`config.mk`:
```
export PLATFORM = asap7
export DESIGN_NAME = edge_event_controller
export DESIGN_NICKNAME = d
export VERILOG_FILES = /design/src/rtl/edge_event_controller.sv
export SDC_FILE = /design/constraint.sdc
export NUM_CORES = 1
export LEC_CHECK = 0
export BUFFER_PORTS_ARGS = -buffer_cell BUFx2_ASAP7_75t_R
export CAP_MARGIN = 10
export CORE_UTILIZATION = 30
export CORNER = TC
export DETAILED_ROUTE_END_ITERATION = 7
export PLACE_DENSITY_LB_ADDON = 0.12
export SETUP_SLACK_MARGIN = 2.0
export SYNTH_ARGS = -nofsm -noshare
export SYNTH_HDL_FRONTEND = slang
export SYNTH_SLANG_ARGS = --single-unit
```
`constraint.sdc`:
```
# times in ps, capacitances in fF
create_clock -name clk -period 460 [get_ports clk]
set_input_delay 23 -clock clk [delete_from_list [all_inputs] [get_ports clk]]
set_output_delay 23 -clock clk [all_outputs]
set_load 2 [all_outputs]
```
`src/rtl/edge_event_controller.sv`:
```
`timescale 1ns/1ps
// Purpose : sequences an edge detector, then measures one full input cycle
//           (high time and period, in clock cycles) with per-state timeout.
// Latency : result valid the cycle after the closing rising edge is sampled;
//           every output is registered.
// Backpr. : result and timeout flag held stable in DONE until valid_o && ready_i;
//           start_i is ignored (not queued) while busy.
//
// Ports:
//   clk            system clock, rising edge
//   reset          asynchronous active-low reset
//   start_i        one-cycle measurement request (honoured only in IDLE)
//   rising_edge_i  rising-edge pulse from the detector
//   falling_edge_i falling-edge pulse from the detector
//   det_en_o       detector enable, high from ARM through LOW
//   busy_o         high in every state except IDLE
//   high_cnt_o     measured high time
//   period_cnt_o   measured period
//   timeout_o      result qualifier: measurement aborted by the wait timer
//   valid_o        result available (DONE)
//   ready_i        consumer accepts the result
module edge_event_controller #(
    parameter int CNT_W   = 16,
    parameter int TIMEOUT = 1000
) (
    input  logic             clk,
    input  logic             reset,
    input  logic             start_i,
    input  logic             rising_edge_i,
    input  logic             falling_edge_i,
    output logic             det_en_o,
    output logic             busy_o,
    output logic [CNT_W-1:0] high_cnt_o,
    output logic [CNT_W-1:0] period_cnt_o,
    output logic             timeout_o,
    output logic             valid_o,
    input  logic             ready_i
);

    typedef enum logic [2:0] {
        S_IDLE      = 3'd0,
        S_ARM       = 3'd1,
        S_WAIT_RISE = 3'd2,
        S_HIGH      = 3'd3,
        S_LOW       = 3'd4,
        S_DONE      = 3'd5
    } state_t;

    // The timer is compared against TIMEOUT-1: the abort happens on the edge
    // at which tmr would reach TIMEOUT, so a wait state lasts at most TIMEOUT
    // cycles. An expected edge on that same edge is checked first and wins.
    localparam logic [CNT_W-1:0] TMO_LAST = CNT_W'(TIMEOUT - 1);
    localparam logic [CNT_W-1:0] CNT_MAX  = '1;
    localparam logic [CNT_W-1:0] CNT_ONE  = CNT_W'(1);

    // Registered state
    state_t           r_state;
    logic [CNT_W-1:0] r_cnt;
    logic [CNT_W-1:0] r_tmr;
    logic [CNT_W-1:0] r_high;
    logic [CNT_W-1:0] r_period;
    logic             r_timeout;
    logic             r_det_en;
    logic             r_busy;
    logic             r_valid;

    // Next-state values
    state_t           w_state_nxt;
    logic [CNT_W-1:0] w_cnt_nxt;
    logic [CNT_W-1:0] w_tmr_nxt;
    logic [CNT_W-1:0] w_high_nxt;
    logic [CNT_W-1:0] w_period_nxt;
    logic             w_timeout_nxt;

    logic [CNT_W-1:0] w_cnt_inc;
    logic [CNT_W-1:0] w_tmr_inc;
    logic             w_tmr_expire;

    // cnt cannot wrap for legal TIMEOUT in HIGH, but HIGH+LOW together can
    // approach twice TIMEOUT, so saturate rather than wrap.
    assign w_cnt_inc    = (r_cnt == CNT_MAX) ? r_cnt : r_cnt + CNT_ONE;
    assign w_tmr_inc    = r_tmr + CNT_ONE;
    assign w_tmr_expire = (r_tmr == TMO_LAST);

    // ------------------------------------------------------------------
    // State register
    // ------------------------------------------------------------------
    always_ff @(posedge clk or negedge reset) begin
        if (!reset) begin
            r_state <= S_IDLE;
        end else begin
            r_state <= w_state_nxt;
        end
    end

    // ------------------------------------------------------------------
    // Next-state and datapath update
    // ------------------------------------------------------------------
    always_comb begin
        w_state_nxt   = r_state;
        w_cnt_nxt     = r_cnt;
        w_tmr_nxt     = r_tmr;
        w_high_nxt    = r_high;
        w_period_nxt  = r_period;
        w_timeout_nxt = r_timeout;

        case (r_state)
            S_IDLE: begin
                if (start_i) begin
                    w_state_nxt = S_ARM;
                    w_tmr_nxt   = '0;
                end
            end

            // Detector has just been enabled; its first output carries
            // stale history, so both edge inputs are dropped here.
            S_ARM: begin
                w_state_nxt = S_WAIT_RISE;
                w_tmr_nxt   = '0;
            end

            S_WAIT_RISE: begin
                if (rising_edge_i) begin
                    w_state_nxt = S_HIGH;
                    w_cnt_nxt   = CNT_ONE;
                    w_tmr_nxt   = '0;
                end else if (w_tmr_expire) begin
                    w_state_nxt   = S_DONE;
                    w_timeout_nxt = 1'b1;
                    w_high_nxt    = '0;
                    w_period_nxt  = '0;
                    w_tmr_nxt     = '0;
                end else begin
                    w_tmr_nxt = w_tmr_inc;
                end
            end

            S_HIGH: begin
                if (falling_edge_i) begin
                    w_state_nxt = S_LOW;
                    w_high_nxt  = r_cnt;
                    w_cnt_nxt   = w_cnt_inc;
                    w_tmr_nxt   = '0;
                end else if (w_tmr_expire) begin
                    w_state_nxt   = S_DONE;
                    w_timeout_nxt = 1'b1;
                    w_high_nxt    = '0;
                    w_period_nxt  = '0;
                    w_tmr_nxt     = '0;
                end else begin
                    w_cnt_nxt = w_cnt_inc;
                    w_tmr_nxt = w_tmr_inc;
                end
            end

            S_LOW: begin
                if (rising_edge_i) begin
                    w_state_nxt   = S_DONE;
                    w_period_nxt  = r_cnt;
                    w_timeout_nxt = 1'b0;
                    w_tmr_nxt     = '0;
                end else if (w_tmr_expire) begin
                    w_state_nxt   = S_DONE;
                    w_timeout_nxt = 1'b1;
                    w_high_nxt    = '0;
                    w_period_nxt  = '0;
                    w_tmr_nxt     = '0;
                end else begin
                    w_cnt_nxt = w_cnt_inc;
                    w_tmr_nxt = w_tmr_inc;
                end
            end

            // valid_o is high for the whole of DONE, so ready_i alone
            // completes the transfer here.
            S_DONE: begin
                if (ready_i) begin
                    w_state_nxt   = S_IDLE;
                    w_timeout_nxt = 1'b0;
                    w_tmr_nxt     = '0;
                end
            end

            default: begin
                w_state_nxt = S_IDLE;
                w_tmr_nxt   = '0;
            end
        endcase
    end

    // ------------------------------------------------------------------
    // Counters, results and registered status outputs. Status flags are
    // decoded from the next state so they line up with the state register.
    // ------------------------------------------------------------------
    always_ff @(posedge clk or negedge reset) begin
        if (!reset) begin
            r_cnt     <= '0;
            r_tmr     <= '0;
            r_high    <= '0;
            r_period  <= '0;
            r_timeout <= 1'b0;
            r_det_en  <= 1'b0;
            r_busy    <= 1'b0;
            r_valid   <= 1'b0;
        end else begin
            r_cnt     <= w_cnt_nxt;
            r_tmr     <= w_tmr_nxt;
            r_high    <= w_high_nxt;
            r_period  <= w_period_nxt;
            r_timeout <= w_timeout_nxt;
            r_det_en  <= (w_state_nxt inside {S_ARM, S_WAIT_RISE, S_HIGH, S_LOW});
            r_busy    <= (w_state_nxt != S_IDLE);
            r_valid   <= (w_state_nxt == S_DONE);
        end
    end

    assign det_en_o     = r_det_en;
    assign busy_o       = r_busy;
    assign high_cnt_o   = r_high;
    assign period_cnt_o = r_period;
    assign timeout_o    = r_timeout;
    assign valid_o      = r_valid;

endmodule

```
### Word-level counts from Yosys, hierarchy flattened

Index checks and enable logic that the tools add are counted.

* bitwise operators: 0
* multiplexer cells: 34
* order comparisons: 0
* add/sub/neg operators: 2
* shift-type cells: 0
* div/mod/pow operators: 0
* equal/unequal tests: 19
* $mul: 0
* reductions and logical operators: 12

Operator list (count)
* $mux 16: 17
* $pmux 16 s3: 2
* $pmux 16 s4: 1
* $add 16x1->16 const B: 2
* $pmux 16 s2: 1
* $mux 3: 6
* $pmux 3 s6: 1
* $eq 16x10->1 const B: 1
* $eq 16x16->1 const B: 1
* $ne 2x2->1 const B: 7
* $eq 3x2->1 const B: 4
* $eq 3x3->1 const B: 4
* $reduce_bool 4->1: 2
* $eq 3x1->1 const B: 2
* $reduce_and 3->1: 2
* $reduce_bool 3->1: 2
* $mux 1: 5
* $pmux 1 s4: 1
* $reduce_and 2->1: 2
* $reduce_and 4->1: 1
* $logic_not 3->1: 1
* $reduce_bool 2->1: 1
* $reduce_or 2->1: 1

* bits in read-only memories: 0
* memories: 0
* bits in writable memories: 0
* bits in registers: 71
* latch bits: 0
* logic and storage cells: 76
* input port bits: 6
* output and inout port bits: 36

### Depth between registers and ports, before layout

* word-level depth: 6
* mapped depth: 8
* mapped depth without buffers: 6

### Least setup slack after synthesis

Ideal clock, no wire load.

* kind: register -> register
* start: register r_state[2]
* end: register r_cnt[3]
* slack: 143.4 ps
* arrival: 290.8 ps
* library setup time: 25.8 ps
* clock period less this slack: 316.6 ps
* data required time: 434.2 ps
* path buffers: 2
* stages on the path, launching flop included: 9
* cells stage by stage: DFFASRHQNx1 -> INVx2 -> OR4x1 -> BUFx6f -> AO32x1 -> OR2x2 -> BUFx6f -> OR4x1 -> AOI21x1

* longest elaborated chain between the ends: 3
* elaborated cells between the ends (all ways): 8
* classes of those cells: eq/ne (5); mux (1); reduce/logical (2)

Ends and longest elaborated chain
* from (decl): line 57 `state_t r_state;`
* from (signal assigned): line 92 `r_state <= w_state_nxt;`
* $eq 3x3->1 / $eq 3x2->1 (equally long branches): line 107 `case (r_state)`
* $ne 2x2->1 (no line) / $reduce_bool 3->1 (equally long branches)
* $reduce_and 3->1 (no line)
* to (signal assigned): line 206 `r_cnt <= w_cnt_nxt;`
* to (decl): line 58 `logic [CNT_W-1:0] r_cnt;`

Several ways; a longest one is shown, not always the timed one.
A chain may end at the register's enable or synchronous reset.

### Worst setup path after layout

* start: register r_state[1]
* end: register r_period[5], in the netlist period_cnt_o[5]

* longest elaborated chain between the ends: 3
* elaborated cells between the ends (all ways): 8
* classes of those cells: eq/ne (5); mux (1); reduce/logical (2)

Ends and longest elaborated chain
* $eq 3x2->1 / $eq 3x3->1 (equally long branches): line 107
* $ne 2x2->1 (no line) / $reduce_bool 3->1 (equally long branches)
* $reduce_and 3->1 (no line)
* to (signal assigned): line 209 `r_period <= w_period_nxt;`
* to (decl): line 61 `logic [CNT_W-1:0] r_period;`

Several ways; a longest one is shown, not always the timed one.

==> key figures <==
Layout
  • Finished Cell Area: 63.6 um^2
  • Nets: 469
  • Layout Area Growth over Synthesis: 17.1%
  • Multi-input gate area: around 23 um^2
  • Antenna diode count: 0
  • FF+latch area: 26.9 um^2
  • Most frequent cells in the layout: 71 x DFFASRHQNx1, 71 x TIEHIx1, 52 x INVx1
  • Filler instances: 886
  • Ratio of cells with drive above 1 in the final layout: 0.233

Place
  • Placer Congestion: 0.521
  • Pre-CTS setup slack: 94.5 ps
  • DPL Wire Length: 745 um
  • DP Area: 61.5 um^2
  • I/O Buffers: 41

Routing
  • Initial DRT Pass Iterations: 3
  • M3 WL: 557 um
  • Vias per Instance: roughly 6.4
  • Routed wl M4: 63 um
  • WL M2: 424 um
  • Number of nets with antenna violations after routing: 0
  • Drt drc: 0
  • Routed len/inst: about 1.9 um
  • Vias: 3600
  • Uppermost layer routed: M5
  • DRT iter0 DRCs: 85
  • Total Routed Length: 1.07 mm

Logic synthesis
  • Seq cells post-synth: 71
  • Synth Area per Inst: ~0.15 um^2
  • Async S/R FF share, synth: 1.00
  • Synth Cell Area: 54.3 um^2
  • Compound-Gate Fraction of Synth Area: 0.209
  • Post-synth cell types: 31
  • Cells after synthesis: 358
  • Adder-Cell Fraction of Synth Area: 0
  • Top_reg_cell synth: DFFASRHQNx1
  • Post-synthesis sequential area ratio: 0.496
  • Largest family of logic cells by synthesized area: compound AO/OA/AOI/OAI gates
  • YS warnings: 1
  • Simple logic cell fraction of the synthesized area: 0.188
  • Xor/xnor share of the synthesized area: 0.0269

CTS
  • Clock Latency Late Sink: 64 ps
  • Worst-path clk slew: 24 ps
  • CTS Root Cell: BUFx4
  • Num CTS Buffers: 9
  • # H-tree levels: 3
  • Sink Count: 71
  • CTS max path bufs: 2
  • CTS tree: built

Power and ir drop
  • PD cells: 9700 nW/um^2
  • Leakage power: slightly above 40 nW
  • Peak supply drop: 2.16 mV

Worst setup path
  • CP cell instances: INVx1 -> AND2x2 -> AO21x1 -> AO32x1 -> OAI22x1
  • CP Launch Type: flop
  • WP depth: 5
  • R2R Setup Slk: 89 ps
  • CP Capture Point: period_cnt_o[5]
  • Slowest stage cell, crit path: AO32x1
  • Reg2Reg Depth: 5
  • Crit path DAT: approximately 410 ps
  • Reg2reg start: r_state[1]
  • Delay-heaviest family, CP: compound AO/OA/AOI/OAI gates
  • Crit path buffers/inverters: 1
  • Critical path class: flop to flop
  • Worst Path Required: ~500 ps
  • R2r endpoint: period_cnt_o[5]
  • Max incr delay on CP: around 96 ps
  • CP endpoint kind: flop
  • Crit path from: r_state[1]
  • Crit path max fanout: 16

STA
  • Final worst-path cycle share: 0.807
  • Final Hold Vio Count: 0
  • Setup tns final: 0 ps
  • Clk_skew: between 4 and 5 ps
  • Fin. max-slew vios: 0
  • RSZ-0062 raised after global routing: no
  • Max Fclk: 2700 MHz
  • Final Setup Violations: 0
  • Slew headroom: 0.332
  • Setup ws final: 88.9 ps
  • Final min period: around 370 ps
  • Worst slew pin tran: 214 ps

Min path
  • HP Class: primary input to flop

Floorplanning
  • I/O pin total: 42
  • Core Rows: 49
  • Die width: ~15 um
  • Initial Utilization: 0.306
  • Die area: 239 um^2
  • Die H: 15.5 um
  • Core area: ~180 um^2

Global routing
  • First-pass GRT wire length: 1.69 mm
  • Vias in the first global route: 3325
  • Largest net degree at the start of global routing: 46
  • GRT overflow: 0
  • GRT Overall Usage: 0.0558

Run
  • Max Cap Viol: 0

Run status
  • Status: finished clean
## synthesized netlist by cell type, types with 2 or more instances
cell / number / area (um^2)
AND2x2: 21 / 1.84
AND3x1: 12 / 1.05
AND4x1: 4 / 0.408
AO21x1: 20 / 1.75
AO32x1: 5 / 0.583
AOI21x1: 8 / 0.933
AOI22x1: 2 / 0.292
BUFx2: 18 / 1.31
BUFx3: 3 / 0.262
BUFx6f: 3 / 0.437
DFFASRHQNx1: 71 / 26.9
INVx1: 52 / 2.27
NAND2x1: 19 / 1.66
NAND3x1: 2 / 0.321
NOR2x1: 6 / 0.525
NOR3x1: 5 / 0.802
OA21x2: 9 / 0.919
OAI21x1: 12 / 1.40
OAI22x1: 34 / 4.96
OR2x2: 4 / 0.350
OR3x1: 17 / 1.49
OR4x1: 15 / 1.53
OR5x1: 2 / 0.233
XOR2x2: 7 / 1.12
## tightest hold or removal path, cell delays in order
cell and delay [ps]:
BUFx2 13, BUFx2 19, AO21x1 20, AOI22x1 10
## worst min-delay path by stage
stage,start,end,slack [ps],depth (start not counted)
2_1_floorplan,reset,busy_o,2,0
6_report,ready_i,timeout_o,5,4
4_1_cts,ready_i,timeout_o,2,4
3_5_place_dp,high_cnt_o[6],high_cnt_o[6],58,1
5_1_grt,ready_i,timeout_o,3,4
3_3_place_gp,high_cnt_o[8],high_cnt_o[8],58,1
## sequential cells by signal, summed over array words and instances (netlist names)
| signal | cells |
|---|---|
| period_cnt_o | 16 |
| det_en_o | 1 |
| high_cnt_o | 16 |
| valid_o | 1 |
| r_cnt | 16 |
| r_state | 3 |
| busy_o | 1 |
| r_tmr | 16 |
| timeout_o | 1 |
## power breakdown
part / switching [W] / leakage, nW / internal, W
combinational: 0.000155 / 28.1 / 0.000111
sequential: 0.0000405 / 10.6 / 0.000180
clock: 0.0000673 / 2.22 / 0.0000626
total: 0.000262 / 40.9 / 0.000354
## metrics by stage
step / power, W / hold WS [ps] / utilization / instances
global route: 0.000645 / 2.88 / 0.359 / 566
floorplan: 0.000446 / 1.84 / - / 428
global placement: 0.000493 / 57.9 / 0.347 / 547
finish: 0.000616 / 4.70 / 0.359 / 566
detailed placement: 0.000494 / 57.8 / 0.347 / 547
CTS: 0.000624 / 2.48 / 0.359 / 566
## repair_timing
| action | 4_1_cts | 5_1_grt |
|---|---|---|
| endpoints found under the hold margin | 25 | 0 |
| resized for setup | 0 | 0 |
| hold buffers | 3 | 0 |
| setup buffers | 0 | 0 |
## final cells by class
class | count | share of cell area
clock buffer | 12 | 0.0232
clock inverter | 4 | 0.00505
inverter | 53 | 0.0367
multi-input combinational | 209 | 0.362
sequential | 71 | 0.423
tap | 98 | 0.0450
tie | 71 | 0.0489
timing repair buffer | 48 | 0.0560
## routing by layer
| layer | track usage | vias up |
|---|---|---|
| M1 | - | 1360 |
| M2 | 0.119 | 2069 |
| M3 | 0.115 | 139 |
| M4 | 0.0231 | 32 |
| M5 | 0.0156 | 0 |
| M6 | 0 | 0 |
| M7 | 0 | - |
## cell families (layout without fill, tap and decap cells)
kind of cell,Yosys count,after routing
and+or+nand+nor,107,107
AOI/OAI and AO/OA,93,93
buffers and inverters,77,117
DFF,71,71
xor gates and xnor gates,9,9
other,1,71
Power figures use the tool's default switching activity.
